## config.mk

```make
export PLATFORM = ihp-sg13g2
export DESIGN_NAME = bkm_steps_stimulus
export DESIGN_NICKNAME = d
export VERILOG_FILES = /design/src/rtl/bkm_steps_pkg.sv /design/src/rtl/bkm_lfsr64.sv /design/src/rtl/bkm_steps_stimulus.sv
export SDC_FILE = /design/constraint.sdc
export NUM_CORES = 1
export LEC_CHECK = 0
export BUFFER_PORTS_ARGS = -buffer_cell sg13g2_buf_2
export CORE_UTILIZATION = 35
export DETAILED_ROUTE_END_ITERATION = 7
export SLEW_MARGIN = 20
export SYNTH_ARGS = -nofsm -noshare
export SYNTH_HDL_FRONTEND = slang
export SYNTH_SLANG_ARGS = --single-unit
```

## constraint.sdc

```tcl
create_clock -name clk -period 9.7 [get_ports clk]
set_clock_uncertainty 0.2 [all_clocks]
set_input_delay 0.97 -clock clk [delete_from_list [all_inputs] [get_ports clk]]
set_output_delay 0.97 -clock clk [all_outputs]
set_load 0.02 [all_outputs]
```

## src/rtl/bkm_steps_pkg.sv

```systemverilog
// Shared types and constants for the bkm_steps stimulus generator:
// FSM encoding, BKM digit codes and the 64-bit Galois LFSR step.
package bkm_steps_pkg;

    typedef enum logic [1:0] {
        IDLE = 2'd0,
        LOAD = 2'd1,
        RUN  = 2'd2,
        DONE = 2'd3
    } state_e;

    localparam logic [1:0] D_ZERO = 2'b00;
    localparam logic [1:0] D_POS  = 2'b01;
    localparam logic [1:0] D_NEG  = 2'b11;

    // Taps 64,63,61,60 for a right-shifting Galois register
    localparam logic [63:0] LFSR_TAPS    = 64'hD800_0000_0000_0000;
    localparam logic [63:0] DEFAULT_SEED = 64'hACE1_0000_0000_0001;

    function automatic logic [63:0] lfsr_step(input logic [63:0] s);
        return (s >> 1) ^ (s[0] ? LFSR_TAPS : 64'd0);
    endfunction

    // Raw code 2'b10 has no meaning as a BKM digit; fold it onto zero.
    function automatic logic [1:0] digit(input logic [1:0] code);
        return (code == 2'b10) ? D_ZERO : code;
    endfunction

endpackage

```

## src/rtl/bkm_lfsr64.sv

```systemverilog
// 64-bit Galois LFSR with synchronous seed load and step enable.
module bkm_lfsr64
    import bkm_steps_pkg::*;
#(
    parameter logic [63:0] SEED = DEFAULT_SEED
) (
    input  logic        clk,
    input  logic        arst,
    input  logic        srst,
    input  logic        load_i,
    input  logic        advance_i,
    input  logic [63:0] seed_i,
    output logic [63:0] state_o
);

    logic [63:0] state_q, state_d;

    always_comb begin
        state_d = state_q;
        if (load_i) begin
            state_d = seed_i;
        end else if (advance_i) begin
            state_d = lfsr_step(state_q);
        end
    end

    always_ff @(posedge clk or posedge arst) begin
        if (arst) begin
            state_q <= SEED;
        end else if (srst) begin
            state_q <= SEED;
        end else begin
            state_q <= state_d;
        end
    end

    assign state_o = state_q;

endmodule

```

## src/rtl/bkm_steps_stimulus.sv

```systemverilog
// Operand vector generator for the bkm_steps DUT with valid/ready pacing.
// Define BKM_STEPS_STIM_CORNERS_EN to prefix every run with three corner vectors.
module bkm_steps_stimulus
    import bkm_steps_pkg::*;
#(
    parameter int          WC      = 16,
    parameter int          WD      = 64,
    parameter int          LOG2N   = 6,
    parameter int          NUM_VEC = 1024,
    parameter logic [63:0] SEED    = DEFAULT_SEED
) (
    input  logic             clk,
    input  logic             arst,
    input  logic             srst,
    input  logic             enable,
    input  logic             start,
    input  logic             cfg_mode,
    input  logic [1:0]       cfg_format,
    input  logic             cfg_sweep,
    input  logic [LOG2N-1:0] cfg_n,
    input  logic             ready,
    output logic             valid,
    output logic             tb_mode,
    output logic [1:0]       tb_format,
    output logic [LOG2N-1:0] tb_n,
    output logic [1:0]       tb_d_x_n,
    output logic [1:0]       tb_d_y_n,
    output logic [WC-1:0]    tb_u_n,
    output logic [WC-1:0]    tb_v_n,
    output logic [WD-1:0]    tb_X_n,
    output logic [WD-1:0]    tb_Y_n,
    output logic             busy,
    output logic             done,
    output logic [31:0]      vec_cnt
);

    // Packed operand vector: {d_x, d_y, u, v, X, Y}
    localparam int          VW        = 4 + 2*WC + 2*WD;
    localparam logic [31:0] NUM_VEC_W = 32'(NUM_VEC);

    function automatic logic [VW-1:0] rand_vec(input logic [63:0] s);
        logic [63:0] r;
        for (int i = 0; i < 64; i++) begin
            r[i] = s[63-i];
        end
        return {digit(s[1:0]), digit(s[3:2]), s[WC-1:0] ^ s[63 -: WC],
                s[16 +: WC], s[WD-1:0], r[WD-1:0]};
    endfunction

    function automatic logic [VW-1:0] corner_vec(input logic [1:0] k);
        logic [VW-1:0] v;
        case (k)
            2'd1:    v = {D_NEG, D_NEG, {WC{1'b1}}, {WC{1'b1}}, {WD{1'b1}}, {WD{1'b1}}};
            2'd2:    v = {D_POS, D_POS, 1'b0, {(WC-1){1'b1}}, 1'b0, {(WC-1){1'b1}},
                          1'b0, {(WD-1){1'b1}}, 1'b0, {(WD-1){1'b1}}};
            default: v = '0;
        endcase
        return v;
    endfunction

    state_e            state_q, state_d;
    logic [VW-1:0]     vec_q, load_vec, run_vec;
    logic [31:0]       vec_cnt_q, cnt_inc;
    logic [LOG2N-1:0]  n_q;
    logic [1:0]        format_q;
    logic              mode_q, sweep_q, valid_q, done_q;
    logic              start_load, do_load, hs, last_hs, lfsr_adv;
    logic [63:0]       lfsr_q, lfsr_nxt;

    bkm_lfsr64 #(.SEED(SEED)) u_lfsr (
        .clk       (clk),
        .arst      (arst),
        .srst      (srst),
        .load_i    (start_load),
        .advance_i (lfsr_adv),
        .seed_i    (SEED),
        .state_o   (lfsr_q)
    );

    assign lfsr_nxt = lfsr_step(lfsr_q);
    assign cnt_inc  = (vec_cnt_q == 32'hFFFF_FFFF) ? vec_cnt_q : vec_cnt_q + 32'd1;

    always_ff @(posedge clk or posedge arst) begin
        if (arst) begin
            state_q <= IDLE;
        end else if (srst) begin
            state_q <= IDLE;
        end else begin
            state_q <= state_d;
        end
    end

    always_comb begin
        state_d    = state_q;
        start_load = 1'b0;
        do_load    = 1'b0;
        hs         = 1'b0;
        last_hs    = 1'b0;
        if (enable) begin
            case (state_q)
                IDLE, DONE: begin
                    if (start) begin
                        state_d    = LOAD;
                        start_load = 1'b1;
                    end
                end
                LOAD: begin
                    state_d = RUN;
                    do_load = 1'b1;
                end
                RUN: begin
                    if (valid_q && ready) begin
                        hs = 1'b1;
                        if (cnt_inc >= NUM_VEC_W) begin
                            last_hs = 1'b1;
                            state_d = DONE;
                        end
                    end
                end
                default: state_d = IDLE;
            endcase
        end
    end

    // The LFSR only moves when a random vector is replaced by the next random one.
    always_comb begin
        lfsr_adv = 1'b0;
`ifdef BKM_STEPS_STIM_CORNERS_EN
        load_vec = corner_vec(2'd0);
        if (cnt_inc < 32'd3) begin
            run_vec = corner_vec(cnt_inc[1:0]);
        end else if (cnt_inc == 32'd3) begin
            run_vec = rand_vec(lfsr_q);
        end else begin
            run_vec  = rand_vec(lfsr_nxt);
            lfsr_adv = hs && !last_hs;
        end
`else
        load_vec = rand_vec(lfsr_q);
        run_vec  = rand_vec(lfsr_nxt);
        lfsr_adv = hs && !last_hs;
`endif
    end

    always_ff @(posedge clk or posedge arst) begin
        if (arst) begin
            vec_q     <= '0;
            vec_cnt_q <= '0;
            n_q       <= '0;
            format_q  <= '0;
            mode_q    <= 1'b0;
            sweep_q   <= 1'b0;
            valid_q   <= 1'b0;
            done_q    <= 1'b0;
        end else if (srst) begin
            vec_q     <= '0;
            vec_cnt_q <= '0;
            n_q       <= '0;
            format_q  <= '0;
            mode_q    <= 1'b0;
            sweep_q   <= 1'b0;
            valid_q   <= 1'b0;
            done_q    <= 1'b0;
        end else begin
            if (start_load) begin
                vec_cnt_q <= '0;
                done_q    <= 1'b0;
            end
            if (do_load) begin
                mode_q   <= cfg_mode;
                format_q <= cfg_format;
                n_q      <= cfg_n;
                sweep_q  <= cfg_sweep;
                vec_q    <= load_vec;
                valid_q  <= 1'b1;
            end
            if (hs) begin
                vec_cnt_q <= cnt_inc;
                if (last_hs) begin
                    valid_q <= 1'b0;
                    done_q  <= 1'b1;
                end else begin
                    vec_q <= run_vec;
                    if (sweep_q) begin
                        n_q <= n_q + 1'b1;
                    end
                end
            end
        end
    end

    assign valid     = valid_q;
    assign done      = done_q;
    assign vec_cnt   = vec_cnt_q;
    assign busy      = (state_q == LOAD) || (state_q == RUN);
    assign tb_mode   = mode_q;
    assign tb_format = format_q;
    assign tb_n      = n_q;
    assign tb_Y_n    = vec_q[WD-1:0];
    assign tb_X_n    = vec_q[2*WD-1:WD];
    assign tb_v_n    = vec_q[2*WD +: WC];
    assign tb_u_n    = vec_q[2*WD+WC +: WC];
    assign tb_d_y_n  = vec_q[2*WD+2*WC +: 2];
    assign tb_d_x_n  = vec_q[2*WD+2*WC+2 +: 2];

endmodule

```

After elaboration in Yosys (flattened, before gate mapping)
Index checks and enable logic that the tools add are counted.
W data, S select, Z words.

storage, ports and cells
  bits of input ports = 16
  logic and storage cells = 91
  register bits = 274

operators by class
  bitwise gates (word level) = 3
  reduce and logical (&&, ||, !) cells = 11
  muxes and demuxes = 53
  eq/ne operators = 11
  order comparisons = 1
  add/sub/neg operators = 2

operators by type and width
  operator                 count
  $mux W164                4
  $mux W64                 4
  $mux W32                 4
  $xor A63 B64 Y64         1
  $add A32 B1 Y32 const B  1
  $eq A32 B32 Y1 const B   1
  $ge A32 B11 Y1 const B   1
  $xor A16 B16 Y16         2
  $mux W6                  5
  $mux W1                  24
  $mux W2                  11
  $eq A2 B2 Y1 const B     6
  $ne A3 B3 Y1 const B     3
  $add A6 B1 Y6 const B    1
  $pmux W2 S3              1
  $reduce_bool A3 Y1       2
  $reduce_and A4 Y1        1
  $reduce_bool A2 Y1       2
  $eq A2 B1 Y1 const B     1
  $logic_and A1 B1 Y1      2
  $logic_not A2 Y1         1
  $reduce_or A2 Y1         1
  $logic_not A1 Y1         1
  $logic_or A1 B1 Y1       1

Longest topological paths before layout
Gate-level depths: netlist (run 1).

  word-level depth = 12
  gate-level depth with buffers = 15

Cells and area by module
Synthesis (run 1) repeated with hierarchy kept, for this count alone.

unflattened totals
  cells, all modules = 1474
  area, all modules = 25428.2 µm²

modules (own cells, without submodules)
  module              sequential area each (µm²)  cells each  times used  area each (µm²)
  bkm_steps_stimulus  10287.6                     1109        1           18923.7
  bkm_lfsr64          3135.3                      365         1           6504.5

Least setup slack after synthesis (run 1)
No wires, ideal clock.

  path kind = input-to-reg
  from = input ready
  to = register vec_cnt_q[28], in the netlist vec_cnt[28]
  path buffers = 3
  data required time = 9369 ps
  arrival time = 1900 ps
  stages = 8
  library setup time = 131 ps
  setup slack = 7469 ps
  path through = nand4_1 -> or2_1 -> buf_1 -> nor2_1 -> buf_1 -> buf_1 -> nand3_1 -> a22oi_1

between the ends
  word-level cells in the longest chain between the ends = 6
  elaborated cells on any way between the ends = 7
  those cells by class = mux (5); reduce/logical (2)

RTL lines
  item                    RTL line                   text
  start: declaration      bkm_steps_stimulus.sv:21   input logic ready,
  $logic_and A1 B1 Y1 *   bkm_steps_stimulus.sv:112  if (valid_q && ready) begin
  $mux W1 *               bkm_steps_stimulus.sv:112
  $mux W1 *               bkm_steps_stimulus.sv:100  case (state_q)
  $mux W1 *               bkm_steps_stimulus.sv:99   if (enable) begin
  $mux W32                bkm_steps_stimulus.sv:177  if (hs) begin
  $mux W32                bkm_steps_stimulus.sv:155  end else if (srst) begin
  end signal: assignment  bkm_steps_stimulus.sv:178  vec_cnt_q <= cnt_inc;
  end: declaration        bkm_steps_stimulus.sv:63   logic [31:0] vec_cnt_q, cnt_inc;

Every way passes the cells marked *; elsewhere a longest branch is shown, timed or not.
A chain may end at the register's enable or synchronous reset.

Worst setup path in the final report (run 1)
  from = register vec_cnt_q[11], in the netlist vec_cnt[11]
  to = register vec_q[54]

between the ends
  word-level cells in the longest chain between the ends = 10
  elaborated cells on any way between the ends = 11
  those cells by class = add/sub (1); order compare (1); eq/ne (1); mux (8)

RTL lines
  item                                                      RTL line                   text
  $add A32 B1 Y32 / $eq A32 B32 Y1 (equally long branches)  bkm_steps_stimulus.sv:81   assign cnt_inc = (vec_cnt_q == 32'hFFFF_FFFF) ? vec_cnt_q : vec_cnt_q + 32'd1;
  $mux W32 *                                                bkm_steps_stimulus.sv:81
  $ge A32 B11 Y1 *                                          bkm_steps_stimulus.sv:114  if (cnt_inc >= NUM_VEC_W) begin
  $mux W1 *                                                 bkm_steps_stimulus.sv:114
  $mux W1 *                                                 bkm_steps_stimulus.sv:112
  $mux W1 *                                                 bkm_steps_stimulus.sv:100
  $mux W1 *                                                 bkm_steps_stimulus.sv:99
  $mux W164 *                                               bkm_steps_stimulus.sv:179  if (last_hs) begin
  $mux W164 *                                               bkm_steps_stimulus.sv:177
  $mux W164 *                                               bkm_steps_stimulus.sv:155
  end signal: assignment                                    bkm_steps_stimulus.sv:174  vec_q <= load_vec;
  end signal: assignment                                    bkm_steps_stimulus.sv:183  vec_q <= run_vec;
  end: declaration                                          bkm_steps_stimulus.sv:62   logic [VW-1:0] vec_q, load_vec, run_vec;

Marks and branches as above.

==> flow_summary.yaml, run 1 <==
run_status:
  status: "finished clean"
final_layout:
  nFillCells: 4117
  drive_gt1_share_pct: 15.78
  final_common_cell: "nand2_1"
  antennaDiodeCount: 0
  syn2layout_area_growth_pct: 16.68
  fin_cells: 1768
  most-common-layout-cells: "nand2_1, a21oi_1, dfrbpq_1"
  fin_nets: 1780
sta:
  worst_slack_ns: 6.032
  maxSlewHeadroom_pct: 78.83
  maxSlewViolCount: 0
  hold_viol_final: 0
  period_minus_slack_ns: 3.668
  max_freq_mhz: 272.6
  drv_fanout: 0
  worstMarginPinSlew_ns: 0.5309
  final-setup-viol-count: 0
  rsz0062_at_grt: "false"
  fin_setup_tns_ns: 0
  finalCritPeriodShare_pct: 37.82
detailed_routing:
  wirelength_mm: 55.21
  via_per_inst: 6.421
  drc_errors: 0
  drtAntennaViolNets: 0
  drt_pass1_iterations: 5
  num_vias: 11353
  drt_iter0_markers: 638
  wl_per_cell_um: 31.23
clocking:
  cts_setup_buffers: 0
  cts_tree: "built"
  cts_sinks: 274
  root_buffer: "buf_8"
  clock_latency_ns: 0.32
  ctsHoldBuffers: 0
  cts_buffers: 44
  htree_levels: 3
  post_cts_resize_count: 0
  cts_buffer_depth: 3
  clk_pin_slew_ns: 0.03
logic_synthesis:
  avgSynthCellArea_um2: 16.53
  synth_cell_types: 31
  yosysWarnings: 1
  synthCells: 1455
  syn-num-nets: 1471
  netlist_area_mm2: 0.02405
  synth-seq-cells: 274
  synth_seq_area_share_pct: 55.81
floorplanning:
  die-area_mm2: 0.08829
  nWellTaps: 0
  die_y_um: 297.1
  pin_count: 224
  core_mm2: 0.06724
  start_util_pct: 35.77
  rows: 68
  die_w_um: 297.1
grt:
  grt_pass1_vias: 11648
  grt_max_degree: 9
  track_usage_pct: 8.018
  antenna_found_initial: 0
  grt_overflow_total: 0
  grt_pass1_wl_mm: 83.98
worst_setup_path:
  worstPathMaxFanout: 8
  crit_top_cell: "buf_1"
  crit_start: "vec_cnt[11]$_DFFE_PP0P_"
  cp.required_ns: 9.68
  worstReg2RegStart: "vec_cnt[11]$_DFFE_PP0P_"
  critPathKind: "flop to flop"
  slowest_stage: "nand4_1"
  endpoint_kind: "flop"
  cp_cell_sequence: "nand4_1 -> nor4_2 -> buf_1 -> nand4_1 -> o21ai_1 -> nand4_1 -> or3_1 -> buf_1 -> buf_1 -> buf_1 -> buf_1 -> buf_1 -> o21ai_1 -> a21oi_1"
  start_kind: "flop"
  worstPathArrival_ns: 3.65
  slowest_delay_ns: 0.47
placed_design:
  io_buffers: 223
  place_congestion: 0.5171
  dp_hpwl_mm: 43.16
  post-place-ws_ns: 6.070
  dp.cells: 1718
power_and_ir_drop:
  vdd_drop_max_mv: 1.580
  powerDensity_mw_per_mm2: 94.28
  leakage_nw: 2596
hold_path:
  hold_path.class: "flop to flop"
  hold_start: "vec_q[43]$_DFF_PP0_"
run:
  cap_viol_max_count: 0
## power breakdown
part,internal (mW),total (mW),switching [mW]
combinational,0.0200,0.0722,0.0520
sequential,1.54,1.54,0.00341
clock,0.679,1.03,0.349
## worst paths after layout
| check | end | slack, ns | cells past startpoint |
|---|---|---|---|
| min in group asynchronous | vec_q[0]$_DFF_PP0_ | 0.81 | 2 |
| worst max-delay path | vec_q[54]$_DFF_PP0_ | 6.03 | 14 |
| max in group asynchronous | vec_q[23]$_DFF_PP0_ | 7.18 | 8 |
| worst min-delay path | vec_q[43]$_DFF_PP0_ | 0.09 | 2 |
| worst min register to register | vec_q[43]$_DFF_PP0_ | 0.09 | 2 |
| worst max register to register | vec_q[54]$_DFF_PP0_ | 6.03 | 14 |
## area by class of cell
cell class | instances | area [µm²] | area share [%]
timing repair buffer | 402 | 3322 | 11.84
multi-input combinational | 1003 | 9032 | 32.19
clock buffer | 50 | 2072 | 7.384
sequential | 274 | 13420 | 47.83
inverter | 39 | 212.3 | 0.7565
## layer usage
metal / track usage [%] / vias to the layer above / wire [µm]
Metal4: 0.1256 / 4 / 1497
Metal2: 19.19 / 5356 / 27680
Metal3: 13.33 / 218 / 26020
Metal1: - / 5775 / -
Metal5: 0 / - / 9
## metrics by stage
stage	util (%)	instance area, µm²	power, mW	hold WS [ns]
final	41.73	28060	2.646	0.09255
after global routing	41.73	28060	2.703	0.1062
after CTS	41.73	28060	2.653	0.09623
after detailed placement	38.65	25990	1.628	0.08822
after global placement	38.65	25990	1.627	0.08587
after floorplan	-	24050	1.617	0.09553
## worst max-delay path, delay by kind of cell (launching register included)
| kind | cells | cell delay [ns] |
|---|---|---|
| AND/OR/NAND/NOR | 5 | 1.62 |
| flip-flops | 1 | 0.25 |
| buffers and inverters | 6 | 1.11 |
| AO/OA/AOI/OAI | 3 | 0.35 |
## logic make-up after synthesis
family	share of synthesized area (%)
AOI/OAI and AO/OA	18.29
xor gates and xnor gates	1.750
muxes	1.056
and+or+nand+nor	16.46
buffers and inverters	6.632
DFF	55.81
## Yosys cell counts, drive strengths merged
library cell / instances / area [µm²]
xor2: 10 / 145.2
nand2b: 22 / 199.6
mux2: 14 / 254.0
o21ai: 133 / 1207
and4: 4 / 58.06
nand2: 313 / 2272
or3: 1 / 12.70
and2: 16 / 145.2
nor3: 16 / 166.9
inv: 39 / 212.3
nor2: 53 / 384.7
dfrbpq: 274 / 13420
a221oi: 18 / 261.3
nand3: 17 / 154.2
or2: 8 / 72.58
xnor2: 19 / 275.8
nand3b: 1 / 12.70
a21o: 5 / 63.50
a21oi: 304 / 2758
or4: 4 / 58.06
nor4: 5 / 87.09
a22oi: 10 / 108.5
nand4: 19 / 206.8
nor2b: 3 / 27.22
and3: 8 / 101.6
buf: 139 / 1383
## sequential cells by signal (all words and copies together), names as in the netlist
signal          flops
state_q             2
u_lfsr.state_o     64
vec_cnt            32
tb_format           2
done                1
valid               1
sweep_q             1
vec_q             164
tb_n                6
tb_mode             1
(Power assumes the default switching activity.)
==> run 2: changes to the inputs <==
==> constraint.sdc (replaced) <==
create_clock -name clk -period 3.1 [get_ports clk]
set_clock_uncertainty 0.2 [all_clocks]
set_input_delay 0.31 -clock clk [delete_from_list [all_inputs] [get_ports clk]]
set_output_delay 0.31 -clock clk [all_outputs]
set_load 0.02 [all_outputs]
==> flow_summary.yaml, run 2 (synthesis results as in run 1) <==
sta:
  fin_setup_tns_ns: 0
  maxSlewHeadroom_pct: 85.46
  worst_slack_ns: 0.2737
  drv_fanout: 0
  final-setup-viol-count: 0
  period_minus_slack_ns: 2.826
  max_freq_mhz: 353.8
  rsz0062_at_grt: "false"
  hold_viol_final: 0
  maxSlewViolCount: 0
  worstMarginPinSlew_ns: 0.3646
  finalCritPeriodShare_pct: 91.17
  hold_ws_ns: 0.09279
worst_setup_path:
  worstPathMaxFanout: 8
  worstPathArrival_ns: 2.81
  endpoint_kind: "flop"
  critPathKind: "flop to flop"
  start_kind: "flop"
  cp.required_ns: 3.08
floorplanning:
  die_y_um: 297.1
  nWellTaps: 0
  rows: 68
  start_util_pct: 35.77
  die_w_um: 297.1
  pin_count: 224
  die-area_mm2: 0.08829
  core_mm2: 0.06724
final_layout:
  most-common-layout-cells: "nand2_1, a21oi_1, dfrbpq_1"
  largest-register: "vec_q"
  fin_nets: 1815
  largest_reg_flops: 164
  syn2layout_area_growth_pct: 18.57
  final_common_cell: "nand2_1"
  nFillCells: 4086
  drive_gt1_share_pct: 16.58
  antennaDiodeCount: 0
clocking:
  cts_tree: "built"
  htree_levels: 3
  clock_latency_ns: 0.32
  cts_buffer_depth: 3
  clk_pin_slew_ns: 0.03
  root_buffer: "buf_8"
  post_cts_resize_count: 0
  cts_sinks: 274
  cts_buffers: 44
detailed_routing:
  wl_metal4_mm: 1.276
  drc_errors: 0
  wirelength_mm: 55.32
  wirelength_metal2_mm: 27.83
  drt_pass1_iterations: 4
  wl_metal3_mm: 26.20
  num_vias: 11464
  drt_iter0_markers: 661
  via_per_inst: 6.358
  wl_per_cell_um: 30.68
  drtAntennaViolNets: 0
grt:
  antenna_found_initial: 0
  track_usage_pct: 8.093
  grt_pass1_wl_mm: 84.94
  grt_max_degree: 9
  grt_overflow_total: 0
  grt_pass1_vias: 11906
placed_design:
  place_congestion: 0.5190
  post-place-ws_ns: 0.3230
  dp_hpwl_mm: 43.66
  io_buffers: 223
hold_path:
  hold_path.class: "flop to flop"
run:
  cap_viol_max_count: 0
run_status:
  status: "finished clean"
power_and_ir_drop:
  vdd_drop_max_mv: 16.17
  leakage_nw: 2579
  powerDensity_mw_per_mm2: 290.2
run 2: cell count changes in the layout (fill, tap and decap cells not counted), sizes merged:
cell	delta
buf	+26
dlygate4sd3	+9
run 2: path summary, 6_finish.rpt:
| path | from | end | slack (ns) | cells past startpoint |
|---|---|---|---|---|
| max | vec_cnt[12]$_DFFE_PP0P_ | vec_q[129]$_DFF_PP0_ | 0.27 | 12 |
| min | vec_q[45]$_DFF_PP0_ | vec_q[45]$_DFF_PP0_ | 0.09 | 2 |
| max reg2reg | vec_cnt[12]$_DFFE_PP0P_ | vec_q[129]$_DFF_PP0_ | 0.27 | 12 |
| min reg2reg | vec_q[45]$_DFF_PP0_ | vec_q[45]$_DFF_PP0_ | 0.09 | 2 |
| max in group asynchronous | arst | vec_q[49]$_DFF_PP0_ | 1.77 | 6 |
| min in group asynchronous | arst | vec_q[9]$_DFF_PP0_ | 0.23 | 3 |
run 2: cell type report:
type | instances | area (µm²) | share of cell area, %
flip-flops and latches | 274 | 13420 | 47.07
multi-input cells | 1003 | 9032 | 31.67
repair buffers | 437 | 3776 | 13.24
clock buffers | 50 | 2072 | 7.266
inverters | 39 | 214.1 | 0.7508
run 2: through the flow:
| stage | cells | util, % | total power, mW | cell area [µm²] |
|---|---|---|---|---|
| finish | 1803 | 42.41 | 8.275 | 28520 |
| global route | 1803 | 42.41 | 8.451 | 28520 |
| CTS | 1802 | 42.39 | 8.297 | 28500 |
| detailed placement | 1744 | 39.11 | 5.097 | 26300 |
| global placement | 1744 | 39.11 | 5.093 | 26300 |
| floorplan | 1455 | - | 5.024 | 24050 |
run 2: what timing repair did:
action | in CTS | in global routing
hold buffers | 8 | 1
hold endpoints to repair | 8 | 1
setup endpoints to repair | 0 | 0
setup buffers | 0 | 0
run 2: critical path: stages, from the launching register on:
cell,delay (ns)
dfrbpq_1,0.24
nand4_1,0.21
nor4_2,0.28
buf_1,0.21
nand4_1,0.15
o21ai_1,0.11
nand4_1,0.22
buf_1,0.20
or3_1,0.28
buf_4,0.14
buf_1,0.16
o21ai_1,0.21
a21oi_1,0.07
run 2: where the power goes:
| group | internal [mW] | switching, mW |
|---|---|---|
| logic | 0.0704 | 0.165 |
| clock network | 2.13 | 1.08 |
| registers | 4.82 | 0.0113 |
| total | 7.01 | 1.26 |
run 2: layer usage:
layer   vias to the layer above  track usage, %  part of all wire (%)
Metal1                     5865               -                     -
Metal2                     5383           19.22                    50
Metal3                      214           13.66                    47
Metal4                        2         0.01449                   2.3
Metal5                        -               0                 0.016
==> run 3: changes to the inputs <==
--- a/config.mk
+++ b/config.mk
@@ -5,9 +5,10 @@
 export SDC_FILE = /design/constraint.sdc
 export NUM_CORES = 1
 export LEC_CHECK = 0
-export BUFFER_PORTS_ARGS = -buffer_cell sg13g2_buf_2
+export BUFFER_PORTS_ARGS = -buffer_cell sg13g2_buf_4
 export CORE_UTILIZATION = 35
 export DETAILED_ROUTE_END_ITERATION = 7
+export SETUP_SLACK_MARGIN = 0.4
 export SLEW_MARGIN = 20
 export SYNTH_ARGS = -nofsm -noshare
 export SYNTH_HDL_FRONTEND = slang
==> constraint.sdc (replaced) <==
create_clock -name clk -period 2.8 [get_ports clk]
set_clock_uncertainty 0.2 [all_clocks]
set_input_delay 0.28 -clock clk [delete_from_list [all_inputs] [get_ports clk]]
set_output_delay 0.28 -clock clk [all_outputs]
set_load 0.02 [all_outputs]
==> flow_summary.yaml, run 3 (synthesis results as in run 1) <==
floorplanning:
  die_w_um: 297.1
  die_y_um: 297.1
  nWellTaps: 0
  rows: 68
  die-area_mm2: 0.08829
  core_mm2: 0.06724
  start_util_pct: 35.77
  pin_count: 224
detailed_routing:
  via_per_inst: 6.328
  wirelength_metal2_mm: 29.35
  wl_metal3_mm: 27.61
  route.top_layer_used: "Metal4"
  wl_per_cell_um: 31.28
  drc_errors: 0
  drt_iter0_markers: 669
  drt_pass1_iterations: 5
  drtAntennaViolNets: 0
  num_vias: 11821
  wl_metal4_mm: 1.466
  wirelength_mm: 58.43
clocking:
  root_buffer: "buf_8"
  cts_buffer_depth: 3
  clock_latency_ns: 0.31
  cts_tree: "built"
  clk_pin_slew_ns: 0.03
  cts_sinks: 274
  cts_buffers: 44
  htree_levels: 3
hold_path:
  whs_endpoint: "state_q[0]$_DFFE_PP0P_"
  hold_depth: 4
  hold_path.class: "input pin to flop"
  hold_start: "start"
worst_setup_path:
  critPathBufInv: 8
  path_delay_family: "buffers and inverters"
  worstPathMaxFanout: 8
  r2r.worst_path.cells: 16
  crit_start: "vec_cnt[12]$_DFFE_PP0P_"
  critPathKind: "flop to flop"
  slowest_delay_ns: 0.21
  cp.required_ns: 2.78
  crit_top_cell: "buf_2"
  start_kind: "flop"
  r2r_slack_ns: 0.38
  slowest_stage: "dfrbpq_2"
  worstReg2RegStart: "vec_cnt[12]$_DFFE_PP0P_"
  endpoint_kind: "flop"
  r2r-end: "u_lfsr.state_o[63]$_DFFE_PP1P_"
  cp_cell_sequence: "nand4_1 -> buf_2 -> nor4_2 -> buf_2 -> nand4_1 -> buf_2 -> mux2_1 -> nand4_1 -> buf_2 -> or3_1 -> buf_8 -> buf_2 -> buf_8 -> buf_1 -> nand2_1 -> a21oi_1"
  worstPathArrival_ns: 2.40
sta:
  hold_viol_final: 0
  final-setup-viol-count: 0
  maxSlewHeadroom_pct: 88.17
  fin_setup_tns_ns: 0
  max_freq_mhz: 413.2
  finalCritPeriodShare_pct: 86.43
  period_minus_slack_ns: 2.420
  worstMarginPinSlew_ns: 0.2966
  drv_fanout: 0
  rsz0062_at_grt: "true"
  maxSlewViolCount: 0
final_layout:
  most-common-layout-cells: "nand2_1, a21oi_1, dfrbpq_1"
  largest-register: "vec_q"
  syn2layout_area_growth_pct: 32.32
  drive_gt1_share_pct: 23.55
  antennaDiodeCount: 0
  fin_cells: 1868
  final_common_cell: "nand2_1"
  fin_nets: 1880
  largest_reg_flops: 164
  finalInstanceArea_mm2: 0.03182
placed_design:
  place_area_mm2: 0.02759
  dp.cells: 1750
  place_congestion: 0.5273
  io_buffers: 223
  dp_hpwl_mm: 44.24
grt:
  grt_max_degree: 9
  track_usage_pct: 8.342
  grt_overflow_total: 0
  grt_pass1_vias: 11992
  antenna_found_initial: 0
  grt_pass1_wl_mm: 86.72
power_and_ir_drop:
  powerDensity_mw_per_mm2: 289.0
  vdd_drop_max_mv: 5.905
  leakage_nw: 2469
run:
  cap_viol_max_count: 0
run_status:
  status: "finished clean"
run 3: tightest hold or removal path: cells and delay by family:
family / cells / cell delay, ns
multiplexers: 1 / 0.09
buffers and inverters: 1 / 0.06
AO/OA/AOI/OAI: 1 / 0.05
AND/OR/NAND/NOR: 1 / 0.03
run 3: how the worst max path moves through the flow:
stage               depth (start not counted)  slack, ns                             end
global route                               15       0.22             vec_q[43]$_DFF_PP0_
global placement                           12       0.11  u_lfsr.state_o[11]$_DFFE_PP0P_
floorplan                                  15       0.62   u_lfsr.state_o[0]$_DFFE_PP1P_
finish                                     16       0.38  u_lfsr.state_o[63]$_DFFE_PP1P_
CTS                                        14       0.40             vec_q[78]$_DFF_PP0_
detailed placement                         12       0.05  u_lfsr.state_o[11]$_DFFE_PP0P_
run 3: timing repair:
action	in CTS	in global routing
endpoints found under the hold margin	10	0
hold buffers	10	0
gates resized for setup	31	183
setup buffers	19	39
pin swaps	17	61
gates cloned	0	0
endpoints found under the setup margin	233	229
run 3: metal layers:
layer,up-vias,global-route usage [%]
Metal5,-,0
Metal4,0,0.06764
Metal3,248,14.19
Metal2,5581,19.61
Metal1,5992,-
run 3: cell type report:
class	instances	area, µm²
repair buffers	502	6775
clock buffers	50	2072
inverters	39	217.7
multi-input cells	1003	9308
flip-flops and latches	274	13450
fillers	3826	35420
run 3: power breakdown:
group	switching [mW]	internal (mW)
registers	0.0131	5.33
logic	0.190	0.0962
clock network	1.21	2.35
total	1.41	7.78
run 3: stage by stage:
step	total power [mW]	hold WS, ns	setup WS (ns)	utilization (%)
after floorplan	5.543	0.09553	0.6219	-
after global placement	5.653	0.08874	0.1103	41.03
after detailed placement	5.658	0.09335	0.04789	41.03
after CTS	9.210	0.01430	0.3973	44.70
after global routing	9.397	0.02014	0.2242	47.33
final	9.198	0.04419	0.3798	47.33
